### src/rtl/muldiv_seq_if.sv
// Request/result bundle between the execute stage and the multiply/divide
// sequencer.
//   start, op, a, b        : request (core -> sequencer)
//   busy, done             : status  (sequencer -> core)
//   hi, lo, div_by_zero    : result  (sequencer -> core)
// master = core side, slave = sequencer side.
interface muldiv_seq_if #(
    parameter int WIDTH = 32
);
    logic             start;
    logic             op;
    logic [WIDTH-1:0] a;
    logic [WIDTH-1:0] b;
    logic             busy;
    logic             done;
    logic [WIDTH-1:0] hi;
    logic [WIDTH-1:0] lo;
    logic             div_by_zero;

    modport master (
        output start, op, a, b,
        input  busy, done, hi, lo, div_by_zero
    );

    modport slave (
        input  start, op, a, b,
        output busy, done, hi, lo, div_by_zero
    );
endinterface

### src/rtl/muldiv_seq.sv
// Multi-cycle unsigned multiply / divide sequencer.
// Borrows the core's 32-bit ALU for every add/subtract: one ALU operation per
// clock, WIDTH iterations of shift-and-add multiply or restoring divide.
//   clk, rst        : clock, asynchronous active-high reset
//   bus (slave)     : start/op/a/b request, busy/done status, hi/lo/div_by_zero
//                     result (MUL: {hi,lo}=product, DIV: hi=rem, lo=quot)
//   alu_a/alu_b     : ALU operands (driven from registers only)
//   alu_op          : ALU opcode (ALU_ADD for multiply/idle, ALU_SUB for divide)
//   alu_r/alu_c     : ALU result and carry (add: carry-out, sub: borrow)
module muldiv_seq #(
    parameter int         WIDTH   = 32,
    parameter logic [3:0] ALU_ADD = 4'b0010,
    parameter logic [3:0] ALU_SUB = 4'b0110
) (
    input  logic             clk,
    input  logic             rst,
    muldiv_seq_if.slave      bus,
    output logic [WIDTH-1:0] alu_a,
    output logic [WIDTH-1:0] alu_b,
    output logic [3:0]       alu_op,
    input  logic [WIDTH-1:0] alu_r,
    input  logic             alu_c
);

    localparam int             CW   = $clog2(WIDTH);
    localparam logic [CW-1:0]  LAST = CW'(WIDTH - 1);

    typedef enum logic [1:0] {
        IDLE = 2'd0,
        RUN  = 2'd1,
        FIN  = 2'd2
    } state_t;

    state_t           state;
    logic [CW-1:0]    count;
    logic             op_q;
    logic [WIDTH-1:0] opnd;     // multiplicand or divisor
    logic [WIDTH-1:0] hi;
    logic [WIDTH-1:0] lo;
    logic             dbz;

    // Divide step: shifted partial remainder and its dropped top bit.
    logic             div_m;
    logic [WIDTH-1:0] div_s;
    logic             div_q;

    assign div_m = hi[WIDTH-1];
    assign div_s = {hi[WIDTH-2:0], lo[WIDTH-1]};
    // With m=1 the true remainder is >= 2^WIDTH > divisor, so subtract always
    // succeeds and the wrapped ALU result is the exact new remainder.
    assign div_q = div_m | ~alu_c;

    assign bus.busy        = (state == RUN);
    assign bus.done        = (state == FIN);
    assign bus.hi          = hi;
    assign bus.lo          = lo;
    assign bus.div_by_zero = dbz;

    always_comb begin
        alu_a  = '0;
        alu_b  = '0;
        alu_op = ALU_ADD;
        if (state == RUN) begin
            if (!op_q) begin
                alu_a  = hi;
                alu_b  = lo[0] ? opnd : '0;
                alu_op = ALU_ADD;
            end else begin
                alu_a  = div_s;
                alu_b  = opnd;
                alu_op = ALU_SUB;
            end
        end
    end

    always_ff @(posedge clk or posedge rst) begin
        if (rst) begin
            state <= IDLE;
            count <= '0;
            op_q  <= 1'b0;
            opnd  <= '0;
            hi    <= '0;
            lo    <= '0;
            dbz   <= 1'b0;
        end else begin
            case (state)
                IDLE, FIN: begin
                    if (bus.start) begin
                        op_q  <= bus.op;
                        opnd  <= bus.b;
                        count <= '0;
                        dbz   <= 1'b0;
                        if (bus.op && (bus.b == '0)) begin
                            // Divide by zero: finish at once with MIPS-like result.
                            hi    <= bus.a;
                            lo    <= '1;
                            dbz   <= 1'b1;
                            state <= FIN;
                        end else begin
                            hi    <= '0;
                            lo    <= bus.a;
                            state <= RUN;
                        end
                    end else if (state == FIN) begin
                        state <= IDLE;
                    end
                end
                RUN: begin
                    count <= count + 1'b1;
                    if (!op_q) begin
                        // 65-bit {carry, sum, lo} shifted right by one.
                        {hi, lo} <= {alu_c, alu_r, lo[WIDTH-1:1]};
                    end else begin
                        hi <= div_q ? alu_r : div_s;
                        lo <= {lo[WIDTH-2:0], div_q};
                    end
                    if (count == LAST) begin
                        state <= FIN;
                    end
                end
                default: state <= IDLE;
            endcase
        end
    end

endmodule

### src/flat_wrapper.sv
// flat-port wrapper written by rule: the top's interface ports become plain ports
module muldiv_seq_flat 
#(
    parameter int         WIDTH   = 32,
    parameter logic [3:0] ALU_ADD = 4'b0010,
    parameter logic [3:0] ALU_SUB = 4'b0110
)
  (clk, rst, alu_a, alu_b, alu_op, alu_r, alu_c, bus_start, bus_op, bus_a, bus_b, bus_busy, bus_done, bus_hi, bus_lo, bus_div_by_zero);
  muldiv_seq_if #(.WIDTH(WIDTH)) bus_i ();
  input  logic clk;
  input  logic rst;
  output logic [WIDTH-1:0] alu_a;
  output logic [WIDTH-1:0] alu_b;
  output logic [3:0] alu_op;
  input  logic [WIDTH-1:0] alu_r;
  input  logic alu_c;
  input wire logic [$bits(bus_i.start)-1:0] bus_start;
  input wire logic [$bits(bus_i.op)-1:0] bus_op;
  input wire logic [$bits(bus_i.a)-1:0] bus_a;
  input wire logic [$bits(bus_i.b)-1:0] bus_b;
  output wire logic [$bits(bus_i.busy)-1:0] bus_busy;
  output wire logic [$bits(bus_i.done)-1:0] bus_done;
  output wire logic [$bits(bus_i.hi)-1:0] bus_hi;
  output wire logic [$bits(bus_i.lo)-1:0] bus_lo;
  output wire logic [$bits(bus_i.div_by_zero)-1:0] bus_div_by_zero;
  assign bus_i.start = bus_start;
  assign bus_i.op = bus_op;
  assign bus_i.a = bus_a;
  assign bus_i.b = bus_b;
  assign bus_busy = bus_i.busy;
  assign bus_done = bus_i.done;
  assign bus_hi = bus_i.hi;
  assign bus_lo = bus_i.lo;
  assign bus_div_by_zero = bus_i.div_by_zero;
  muldiv_seq #(.WIDTH(WIDTH), .ALU_ADD(ALU_ADD), .ALU_SUB(ALU_SUB)) u_core (.clk(clk), .rst(rst), .bus(bus_i), .alu_a(alu_a), .alu_b(alu_b), .alu_op(alu_op), .alu_r(alu_r), .alu_c(alu_c));
endmodule
### config.mk
export PLATFORM = ihp-sg13g2
export DESIGN_NAME = muldiv_seq_flat
export DESIGN_NICKNAME = d
export VERILOG_FILES = /design/src/rtl/muldiv_seq_if.sv /design/src/rtl/muldiv_seq.sv /design/src/flat_wrapper.sv
export SDC_FILE = /design/constraint.sdc
export NUM_CORES = 1
export LEC_CHECK = 0
export ABC_AREA = 1
export BUFFER_PORTS_ARGS = -buffer_cell sg13g2_buf_2
export CORE_MARGIN = 20
export CORE_UTILIZATION = 49
export CTS_CLUSTER_DIAMETER = 80
export DETAILED_ROUTE_END_ITERATION = 16
export HOLD_SLACK_MARGIN = 0.08
export PLACE_DENSITY = 0.79
export SYNTH_ARGS = -nofsm -noshare
export SYNTH_HDL_FRONTEND = slang
export SYNTH_SLANG_ARGS = --single-unit
export TNS_END_PERCENT = 5
### constraint.sdc
create_clock -name clk -period 2.11 [get_ports clk]
set_clock_uncertainty 0.1 [all_clocks]
set_input_delay 0 -clock clk [delete_from_list [all_inputs] [get_ports clk]]
set_output_delay 0 -clock clk [all_outputs]
set_load 0.02 [all_outputs]
==> PnR_summary.wiki, run 1 <==
{| class="wikitable"
! Metric !! Value
|-
| Outcome || complete, but fails checks
|-
| Violated checks || fanout limit
|-
| Hold wc startpoint || bus_b[0]
|-
| Number of global-route vias before repair || 8024
|-
| Deepest level of the CTS H-tree || 4
|-
| Stage delay of the slowest cell on the critical path || just under 400 ps
|-
| LEAKAGE || between 600 and 700 nW
|-
| CTS clk-pin slew, worst paths || 30 ps
|-
| Global Route Usage Sum || 12.04%
|-
| Commonest non-fill, non-tap cells in the layout || sg13g2_nand2_1, sg13g2_buf_2, sg13g2_buf_1
|-
| Inserted Clock Buffers || 17
|-
| Worst rel slew slack || 84.54%
|-
| Initial Util || 51.14%
|-
| Sequential area share after synthesis || between 40% and 50%
|-
| Number of maximum-capacitance constraint violations || 0
|-
| Die area || between 40000 and 50000 µm²
|-
| Growth of design area from synthesis to finish || 34.61%
|-
| Power share of the combinational group || 48.9%
|-
| # clock sinks || 105
|-
| Sw frac || 38.02%
|-
| Post-Synthesis Cells || 951
|-
| Post-DRT Antenna Nets || 0
|-
| Number of slew-limit violations in the final report || 0
|-
| Placed Cells || 1229
|-
| First-pass GRT wire length || 55810 µm
|-
| Post-route cell area || 17160 µm²
|-
| Period minus WS final || between 1500 and 2000 ps
|-
| Data arrival time at the worst-slack endpoint || 2070 ps
|-
| Proportion of layout cells with a drive suffix above 1 || 23.78%
|-
| Register share of total power || between 30 and 40%
|-
| Site Rows || 41
|-
| CTS max path bufs || 2
|-
| Die Span X || 201.3 µm
|-
| Routed Wire Length || 37470 µm
|-
| Slew @ Worst Pin || 387.6 ps
|-
| Sink of the worst hold path || u_core.opnd[0]
|-
| Via density per instance || between 5 and 6
|-
| Setup repair after global routing missed its margin || no
|-
| Clock network fraction of design power || 14.0%
|-
| Reg-to-Reg End || u_core.bus.hi[22]
|-
| Number of unique standard cell types used by synthesis || 29
|-
| Most frequent standard cell in the layout excluding fill and tap cells || sg13g2_nand2_1
|-
| Reg2reg path depth || 10
|-
| Count of endpoints failing hold in the final timing report || 0
|-
| Worst-Skew Late Latency || roughly 300 ps
|-
| Flip-flop and latch count after synthesis || roughly 110
|-
| GR Overflow Total || 0
|-
| Crit-path cells || buf_1 -> buf_1 -> buf_1 -> nand2_1 -> nand2_1 -> o21ai_1 -> nand2_1 -> a22oi_1 -> o21ai_1 -> dlygate4sd3_1
|-
| Number of fill cells in the layout || ~1200
|-
| Largest voltage drop on the vdd net || about 23 mV
|-
| Worst path bufs/invs || 4
|-
| Hold Crit Class || input pin to flop
|-
| Largest net degree at the start of global routing || 17
|-
| Internal power || 0.007619 W
|-
| Number of iterations in the first detailed-routing pass || 5
|-
| CTS root buf || sg13g2_buf_8
|-
| Routability-driven placement congestion ratio || 0.6038
|-
| First-iteration detailed-routing DRC count || 594
|-
| Highest achievable clock rate || 501.0 MHz
|-
| Critical path required time || 2190 ps
|-
| NumNets Final || roughly 1500
|-
| Cell Area, Synth || 12740 µm²
|-
| Worst Setup SP || u_core.op_q
|-
| Critical path fanouts, max || 8
|-
| Crit Path Class || flop to flop
|-
| Gate family responsible for the most delay along the worst path || buffers and inverters
|-
| I/O pin cnt || 236
|-
| Placed standard-cell area || 14650 µm²
|-
| Beginning of the worst register-to-register path || u_core.op_q
|-
| Max-fanout violation count || 1
|-
| Cell Count, Final, Fillers Out || 1358
|-
| Worst reg-to-reg setup slack || between 100 and 150 ps
|-
| Post-Route Setup TNS || 0 ps
|-
| Worst Setup Start Kind || flop
|-
| Synthesis warning total || 1
|-
| DRC violations left || 0
|-
| Number of tap instances || 0
|-
| Number of antenna violations at the first check in global routing || 0
|-
| Detailed Place HPWL || about 28000 µm
|-
| Number of antenna repair diodes || 0
|-
| Average wire per standard cell || around 28 µm
|-
| # port buffers || approximately 230
|-
| Top flip-flop cell by instance count after synthesis || sg13g2_dfrbpq_1
|-
| Power per cell area || slightly above 700 nW/µm²
|-
| Via count || between 8000 and 9000
|-
| Core region area || ~25000 µm²
|-
| Element type at the critical path end || flop
|-
| Setup Viol. Count Final || 0
|-
| Net switching power of the design || 0.004674 W
|-
| Overall Power || between 0.01 and 0.015 W
|-
| Mean Syn Cell Area || 13.40 µm²
|-
| Worst hold margin || 165.0 ps
|-
| Y dimension of the die || 201.3 µm
|-
| TritonCTS clock tree || done
|-
| Count of cells along the worst hold path || 4
|-
| Slowest-stage cell, CP || sg13g2_dlygate4sd3_1
|-
| Final period utilization || 94.60%
|}
## worst min-delay path: cells and delay by family
family	cells	cell delay [ps]
buffers and inverters	2	420
AOI/OAI and AO/OA	1	40
and+or+nand+nor	1	40
## layer usage
layer	vias up	GRT usage [%]	wire length (µm)
Metal1	3997	-	-
Metal2	3729	29.56	18190
Metal3	411	18.72	16580
Metal4	10	1.168	2655
Metal5	-	0	36
## flip-flops by register name (all words and copies together) (netlist names)
| name | cells |
|---|---|
| u_core.state | 2 |
| u_core.opnd | 32 |
| u_core.bus.lo | 32 |
| u_core.bus.hi | 32 |
| u_core.op_q | 1 |
| u_core.count | 5 |
| u_core.bus.div_by_zero | 1 |
## final cells by class
cell class / instances / area, µm² / share of cell area, %
Multi-Input combinational cell: 705 / 6082 / 35.45
Tie cell: 3 / 21.77 / 0.1269
Clock inverter: 7 / 38.10 / 0.2221
Sequential cell: 105 / 5144 / 29.98
Inverter: 63 / 417.3 / 2.433
Clock buffer: 17 / 749.3 / 4.368
Timing Repair Buffer: 458 / 4703 / 27.41
## cell families (layout without fill, tap and decap cells)
family / Yosys count / after routing / synth area share [%]
flops: 105 / 105 / 40.37
buf+inv: 139 / 545 / 11.83
compound gates: 239 / 239 / 18.76
simple gates: 466 / 466 / 28.93
other cells: 2 / 3 / 0.1139
## synthesized netlist by cell type, types with 2 or more instances
| cell type | number | area share (%) |
|---|---|---|
| sg13g2_a22oi_1 | 31 | 2.6 |
| sg13g2_inv_4 | 6 | 0.51 |
| sg13g2_nor3_2 | 2 | 0.26 |
| sg13g2_buf_4 | 5 | 0.57 |
| sg13g2_a21oi_1 | 89 | 6.3 |
| sg13g2_nor3_1 | 32 | 2.3 |
| sg13g2_dfrbpq_1 | 105 | 40 |
| sg13g2_inv_2 | 6 | 0.34 |
| sg13g2_nand2_1 | 274 | 16 |
| sg13g2_nand2b_1 | 31 | 2.2 |
| sg13g2_nand3_1 | 39 | 2.8 |
| sg13g2_a21oi_2 | 30 | 3.4 |
| sg13g2_buf_16 | 5 | 1.8 |
| sg13g2_o21ai_1 | 88 | 6.3 |
| sg13g2_inv_1 | 50 | 2.1 |
| sg13g2_buf_2 | 38 | 2.7 |
| sg13g2_buf_1 | 13 | 0.74 |
| sg13g2_nor2b_2 | 2 | 0.20 |
| sg13g2_nor2_1 | 61 | 3.5 |
| sg13g2_nand2_2 | 12 | 1.0 |
| sg13g2_nor2_2 | 10 | 0.85 |
| sg13g2_buf_8 | 15 | 2.8 |
## metrics by stage
stage | utilization [%] | setup WS, ps
floorplan | - | 883.3
global placement | 58.78 | 586.9
detailed placement | 58.78 | 527.0
CTS | 68.76 | 150.8
global route | 68.84 | 18.46
finish | 68.84 | 113.9
## what timing repair did
action / in CTS / in global routing
gates resized for setup: 0 / 1
setup endpoints to repair: 0 / 3
endpoints found under the hold margin: 112 / 3
setup buffers: 0 / 0
hold buffers: 104 / 1
## worst max path at each step
| stage | slack, ps | cells after the start | endpoint |
|---|---|---|---|
| after floorplan | 880 | 1 | u_core.bus.div_by_zero |
| after global placement | 590 | 9 | u_core.bus.hi[19] |
| after detailed placement | 530 | 9 | u_core.bus.hi[24] |
| after CTS | 150 | 10 | u_core.bus.hi[24] |
| after global routing | 20 | 10 | u_core.bus.hi[19] |
| final | 110 | 10 | u_core.bus.hi[22] |
## power by group through the flow
stage	logic (W)	registers, W	clock network (W)
3_3_place_gp	0.00512	0.00455	0
3_5_place_dp	0.00522	0.00455	0
4_1_cts	0.00589	0.00454	0.00174
5_1_grt	0.00656	0.00463	0.00182
6_report	0.00602	0.00455	0.00172
2_1_floorplan	0.00341	0.00470	0
Power figures use the tool's default switching activity.
==> run 2: changes to the inputs <==
==> constraint.sdc (replaced) <==
create_clock -name clk -period 2.11 [get_ports clk]
set_clock_uncertainty 0.1 [all_clocks]
set_input_delay 0.211 -clock clk [delete_from_list [all_inputs] [get_ports clk]]
set_output_delay 0.211 -clock clk [all_outputs]
set_load 0.02 [all_outputs]
==> PnR_summary.wiki, run 2 (same netlist as run 1, synthesis figures left out) <==
{| class="wikitable"
! Metric !! Value
|-
| Outcome || complete, but fails checks (unchanged)
|-
| Violated checks || fanout limit (unchanged)
|-
| Final period utilization || 87.04% (was 94.60%)
|-
| Worst Setup SP || u_core.op_q (unchanged)
|-
| Number of global-route vias before repair || 7895 (was 8024)
|-
| Biggest regs || u_core.bus.hi (32), u_core.bus.lo (32), u_core.opnd (32) (unchanged)
|-
| Via density per instance || 5.960 (was 5.999)
|-
| First-iteration detailed-routing DRC count || 600 (was 594)
|-
| I/O pin cnt || 236 (unchanged)
|-
| Site Rows || 41 (unchanged)
|-
| Number of fill cells in the layout || 1254 (was 1173)
|-
| Initial Util || 51.14% (unchanged)
|-
| Hold wc startpoint || alu_r[31] (was bus_b[0])
|-
| Most frequent standard cell in the layout excluding fill and tap cells || sg13g2_nand2_1 (unchanged)
|-
| Slew @ Worst Pin || 417.8 ps (was 387.6 ps)
|-
| CTS max path bufs || 2 (unchanged)
|-
| Via count || 7873 (was 8147)
|-
| Flip-flop and latch area || 5144 µm² (unchanged)
|-
| Deepest level of the CTS H-tree || 4 (unchanged)
|-
| Post-DRT Antenna Nets || 0 (unchanged)
|-
| Final Util || 66.39% (was 68.84%)
|-
| # port buffers || 232 (unchanged)
|-
| First-pass GRT wire length || 53820 µm (was 55810 µm)
|-
| Cell Count, Final, Fillers Out || 1321 (was 1358)
|-
| Number of slew-limit violations in the final report || 0 (unchanged)
|-
| Die area || 40510 µm² (unchanged)
|-
| Setup Viol. Count Final || 0 (unchanged)
|-
| NumNets Final || 1417 (was 1454)
|-
| Count of endpoints failing hold in the final timing report || 0 (unchanged)
|-
| Beginning of the worst register-to-register path || u_core.state[0] (was u_core.op_q)
|-
| Crit Path Class || flop to output port (was flop to flop)
|-
| Routability-driven placement congestion ratio || 0.5969 (was 0.6038)
|-
| Number of tap instances || 0 (unchanged)
|-
| Element type at the critical path end || output port (was flop)
|-
| Data arrival time at the worst-slack endpoint || 1530 ps (was 2070 ps)
|-
| Detailed Place HPWL || 28250 µm (was 27940 µm)
|-
| Power per cell area || 706.6 nW/µm² (was 716.6 nW/µm²)
|-
| Count of instances resized after the clock tree is built || 0 (unchanged)
|-
| Stage delay of the slowest cell on the critical path || 300 ps (was 390 ps)
|-
| Routed length on Metal3 || 16030 µm (was 16580 µm)
|-
| Y dimension of the die || 201.3 µm (unchanged)
|-
| Worst-Skew Late Latency || 300 ps (about the same)
|-
| Number of iterations in the first detailed-routing pass || 5 (unchanged)
|-
| Number of antenna violations at the first check in global routing || 0 (unchanged)
|-
| Placed Cells || 1231 (was 1229)
|-
| Average wire per standard cell || 27.22 µm (was 27.59 µm)
|-
| Largest net degree at the start of global routing || 17 (unchanged)
|-
| Post-Route Setup TNS || 0 ps (unchanged)
|-
| Most Frequent Cell on Critical Path || sg13g2_buf_1
|-
| Critical path required time || 1800 ps (was 2190 ps)
|-
| Routed Wire Length || 35950 µm (was 37470 µm)
|-
| Largest voltage drop on the vdd net || 9.088 mV (was 22.50 mV)
|-
| GR Overflow Total || 0 (unchanged)
|-
| Inserted Clock Buffers || 17 (unchanged)
|-
| DRT Metal2 WL || 17910 µm (was 18190 µm)
|-
| CTS root buf || sg13g2_buf_8 (unchanged)
|-
| Setup repair after global routing missed its margin || no (unchanged)
|-
| Worst Setup Start Kind || flop (unchanged)
|-
| Max-fanout violation count || 1 (unchanged)
|-
| Hold Crit Class || input pin to flop (unchanged)
|-
| CTS clk-pin slew, worst paths || 30 ps (about the same)
|-
| DRC violations left || 0 (unchanged)
|-
| Core region area || 24920 µm² (unchanged)
|-
| Critical path fanouts, max || 8 (unchanged)
|-
| Commonest non-fill, non-tap cells in the layout || sg13g2_nand2_1, sg13g2_buf_2, sg13g2_buf_1 (unchanged)
|-
| Highest achievable clock rate || 544.5 MHz (was 501.0 MHz)
|-
| # clock sinks || 105 (unchanged)
|-
| Slowest-stage cell, CP || sg13g2_dfrbpq_1 (was sg13g2_dlygate4sd3_1)
|-
| TritonCTS clock tree || done (unchanged)
|-
| Amount of wire on Metal4 after detailed routing || 1990 µm (was 2655 µm)
|-
| Worst rel slew slack || 83.34% (was 84.54%)
|-
| Crit-path cells || buf_1 -> buf_1 -> buf_1 -> nand2_1 -> a21oi_1 -> buf_2 (was buf_1 -> buf_1 -> buf_1 -> nand2_1 -> nand2_1 -> o21ai_1 -> nand2_1 -> a22oi_1 -> o21ai_1 -> dlygate4sd3_1)
|-
| Combined area of the multi-input logic cells || 6078 µm² (was 6082 µm²)
|-
| Proportion of layout cells with a drive suffix above 1 || 24.83% (was 23.78%)
|-
| Die Span X || 201.3 µm (unchanged)
|-
| Number of maximum-capacitance constraint violations || 0 (unchanged)
|-
| Global Route Usage Sum || 11.58% (was 12.04%)
|-
| Growth of design area from synthesis to finish || 29.83% (was 34.61%)
|-
| Period minus WS final || 1837 ps (was 1996 ps)
|-
| LEAKAGE || 651.5 nW (was 631.6 nW)
|-
| Number of antenna repair diodes || 0 (unchanged)
|}
-- run 2: cell count changes in the layout (fill, tap and decap cells not counted) --
cell,before,now
sg13g2_dlygate4sd3_1,105,66
sg13g2_buf_2,235,240
sg13g2_buf_1,118,114
sg13g2_buf_4,0,1
sg13g2_nand2_1,273,274
sg13g2_nand2_2,13,12
-- run 2: worst max-delay path: cells and delay by family, from the launching register on --
kind / cells / cell delay, ps
buffers and inverters: 4 / 710
AND/OR/NAND/NOR: 1 / 130
flip-flops: 1 / 300
AO/OA/AOI/OAI: 1 / 100
-- run 2: per-layer routing --
layer	track usage, %	vias up	share of wire (%)
Metal5	0	-	0.058
Metal4	0.5842	2	5.5
Metal3	18.37	330	45
Metal2	28.49	3621	50
Metal1	-	3920	-
-- run 2: layout make-up --
cell class	instances	area share [%]
flip-flops and latches	105	31.09
multi-input cells	705	36.74
clock buffers	17	4.529
inverters	63	2.522
clock inverters	7	0.2303
tie cells	3	0.1316
repair buffers	421	24.76
-- run 2: final timing paths --
kind / end / slack, ps / cells after the start
worst max-delay path: alu_a[15] / 270 / 6
worst min-delay path: u_core.bus.hi[31] / 110 / 5
worst max register to register: u_core.opnd[18] / 520 / 6
worst min register to register: u_core.opnd[22] / 190 / 2
max in group asynchronous: u_core.count[3] / 890 / 5
min in group asynchronous: u_core.opnd[26] / 460 / 3
-- run 2: where the power goes --
group          switching, W  total (W)  internal [W]
clock              0.000583    0.00173       0.00114
combinational       0.00345    0.00542       0.00197
sequential         0.000527    0.00454       0.00401
total               0.00456     0.0117       0.00713
-- run 2: per-stage QoR --
stage | setup slack (ps) | hold WS [ps] | power (W) | cell area, µm²
3_3_place_gp | 522.0 | 176.5 | 0.009723 | 14680
4_1_cts | 249.8 | 85.75 | 0.01166 | 16550
3_5_place_dp | 493.0 | 182.1 | 0.009833 | 14680
5_1_grt | 127.7 | 84.34 | 0.01240 | 16550
6_report | 273.4 | 105.7 | 0.01169 | 16550
2_1_floorplan | 672.3 | 161.9 | 0.008107 | 12750
-- run 2: repair_timing --
| action | in CTS | in global routing |
|---|---|---|
| hold buffers | 66 | 0 |
| endpoints found under the hold margin | 68 | 0 |
| setup buffers | 0 | 0 |
==> run 3: changes to the inputs <==
--- a/config.mk
+++ b/config.mk
@@ -8,11 +8,10 @@
 export ABC_AREA = 1
 export BUFFER_PORTS_ARGS = -buffer_cell sg13g2_buf_2
 export CORE_MARGIN = 20
-export CORE_UTILIZATION = 49
+export CORE_UTILIZATION = 30
 export CTS_CLUSTER_DIAMETER = 80
 export DETAILED_ROUTE_END_ITERATION = 16
 export HOLD_SLACK_MARGIN = 0.08
-export PLACE_DENSITY = 0.79
 export SYNTH_ARGS = -nofsm -noshare
 export SYNTH_HDL_FRONTEND = slang
 export SYNTH_SLANG_ARGS = --single-unit
==> PnR_summary.wiki, run 3 (same netlist as run 1, synthesis figures left out) <==
{| class="wikitable"
! Metric !! Value
|-
| DRT Metal2 WL || 19980 µm (was 17910 µm)
|-
| DRC violations left || 0 (unchanged)
|-
| Hold Crit Class || input pin to async pin (was input pin to flop)
|-
| Via density per instance || 5.828 (was 5.960)
|-
| Post-DRT Antenna Nets || 0 (unchanged)
|-
| # clock sinks || 105 (unchanged)
|-
| Worst rel slew slack || 82.32% (was 83.34%)
|-
| Average wire per standard cell || 29.01 µm (was 27.22 µm)
|-
| Die Span X || 246.1 µm (was 201.3 µm)
|-
| Worst Setup Start Kind || flop (unchanged)
|-
| Y dimension of the die || 246.1 µm (was 201.3 µm)
|-
| Commonest non-fill, non-tap cells in the layout || sg13g2_nand2_1, sg13g2_buf_2, sg13g2_buf_1 (unchanged)
|-
| Element type at the critical path end || output port (unchanged)
|-
| Global Route Usage Sum || 8.197% (was 11.58%)
|-
| Number of slew-limit violations in the final report || 0 (unchanged)
|-
| Setup repair after global routing missed its margin || no (unchanged)
|-
| Power per cell area || 708.6 nW/µm² (was 706.6 nW/µm²)
|-
| Cell Count, Final, Fillers Out || 1328 (was 1321)
|-
| Die area || 60570 µm² (was 40510 µm²)
|-
| Inserted Clock Buffers || 17 (unchanged)
|-
| Post-Route Setup TNS || 0 ps (unchanged)
|-
| Final period utilization || 87.61% (was 87.04%)
|-
| Number of tap instances || 0 (unchanged)
|-
| CTS root buf || sg13g2_buf_8 (unchanged)
|-
| CTS clk-pin slew, worst paths || 30 ps (about the same)
|-
| Worst-Skew Late Latency || 300 ps (about the same)
|-
| Crit Path Class || flop to output port (unchanged)
|-
| Initial Util || 30.89% (was 51.14%)
|-
| TritonCTS clock tree || done (unchanged)
|-
| Final Util || 40.18% (was 66.39%)
|-
| Critical path fanouts, max || 8 (unchanged)
|-
| Number of fill cells in the layout || 2677 (was 1254)
|-
| Placed Cells || 1239 (was 1231)
|-
| Number of maximum-capacitance constraint violations || 0 (unchanged)
|-
| Routability-driven placement congestion ratio || 0.5262 (was 0.5969)
|-
| First-iteration detailed-routing DRC count || 555 (was 600)
|-
| Detailed Place HPWL || 31610 µm (was 28250 µm)
|-
| First-pass GRT wire length || 56600 µm (was 53820 µm)
|-
| Violated checks || fanout limit (unchanged)
|-
| # port buffers || 232 (unchanged)
|-
| Number of antenna repair diodes || 0 (unchanged)
|-
| Setup Viol. Count Final || 0 (unchanged)
|-
| Routed Wire Length || 38520 µm (was 35950 µm)
|-
| NumNets Final || 1424 (was 1417)
|-
| Number of iterations in the first detailed-routing pass || 5 (unchanged)
|-
| # Post-CTS Setup Buffers || 0 (unchanged)
|-
| Growth of design area from synthesis to finish || 30.05% (was 29.83%)
|-
| Data arrival time at the worst-slack endpoint || 1540 ps (was 1530 ps)
|-
| Largest net degree at the start of global routing || 17 (unchanged)
|-
| I/O pin cnt || 236 (unchanged)
|-
| Deepest level of the CTS H-tree || 4 (unchanged)
|-
| Worst hold margin || 108.1 ps (was 105.7 ps)
|-
| Proportion of layout cells with a drive suffix above 1 || 24.40% (was 24.83%)
|-
| Highest achievable clock rate || 540.9 MHz (was 544.5 MHz)
|-
| Routed length on Metal3 || 16620 µm (was 16030 µm)
|-
| CTS max path bufs || 2 (unchanged)
|-
| Number of antenna violations at the first check in global routing || 0 (unchanged)
|-
| GR Overflow Total || 0 (unchanged)
|-
| Count of endpoints failing hold in the final timing report || 0 (unchanged)
|-
| LEAKAGE || 1637 nW (was 651.5 nW)
|-
| Via count || 7739 (was 7873)
|-
| Number of global-route vias before repair || 7774 (was 7895)
|-
| Outcome || complete, but fails checks (unchanged)
|-
| Core region area || 41250 µm² (was 24920 µm²)
|-
| Amount of wire on Metal4 after detailed routing || 1917 µm (was 1990 µm)
|-
| Count of instances resized after the clock tree is built || 0 (unchanged)
|-
| Site Rows || 53 (was 41)
|-
| Post-CTS Hold Buffers || 65 (was 66)
|-
| Period minus WS final || 1849 ps (was 1837 ps)
|-
| Largest voltage drop on the vdd net || 10.13 mV (was 9.088 mV)
|-
| Max-fanout violation count || 1 (unchanged)
|-
| Critical path required time || 1800 ps (about the same)
|-
| Overall Power || 0.01174 W (was 0.01169 W)
|-
| Biggest regs || u_core.bus.hi (32), u_core.bus.lo (32), u_core.opnd (32) (unchanged)
|-
| Most frequent standard cell in the layout excluding fill and tap cells || sg13g2_nand2_1 (unchanged)
|-
| Slew @ Worst Pin || 443.2 ps (was 417.8 ps)
|}
run 3: power breakdown:
part	internal, W	switching (W)	total (W)
Sequential	0.00401	0.000534	0.00455
Clock	0.00115	0.000607	0.00175
Combinational	0.00197	0.00347	0.00544
run 3: path summary, 6_finish.rpt:
kind | startpoint | end | slack (ps) | cells past startpoint
max in group asynchronous | rst | u_core.opnd[29] | 1280 | 4
min in group clk | alu_r[2] | u_core.bus.hi[1] | 110 | 5
max | u_core.op_q | alu_b[4] | 260 | 5
max reg2reg | u_core.state[0] | u_core.opnd[17] | 520 | 8
min reg2reg | u_core.count[4] | u_core.count[4] | 190 | 2
min | rst | u_core.bus.lo[4] | 110 | 2
run 3: final cells by class:
cell class              instances  area (µm²)  share of cell area (%)
clock buffers                  17       749.3                   4.521
multi-input cells             705        6078                   36.67
repair buffers                428        4126                   24.89
inverters                      63       417.3                   2.518
flip-flops and latches        105        5144                   31.03
clock inverters                 7       38.10                  0.2299
tie cells                       3       21.77                  0.1314
run 3: metrics by stage:
| step | area [µm²] | setup WS (ps) |
|---|---|---|
| 5_1_grt | 16570 | 145.7 |
| 3_3_place_gp | 14730 | 501.9 |
| 4_1_cts | 16570 | 259.1 |
| 3_5_place_dp | 14730 | 444.4 |
| 2_1_floorplan | 12750 | 672.3 |
| 6_report | 16570 | 261.4 |
run 3: routing by layer:
layer,part of all wire (%),GRT usage [%]
Metal2,52,20.69
Metal4,5.0,0.4860
Metal3,43,12.55
Metal5,0,0
run 3: critical path, stage by stage, from the launching register on:
cell and delay [ps]:
sg13g2_dfrbpq_1 350, sg13g2_nor2_1 200, sg13g2_buf_1 180, sg13g2_buf_1 150, sg13g2_nor3_1 190, sg13g2_buf_2 160
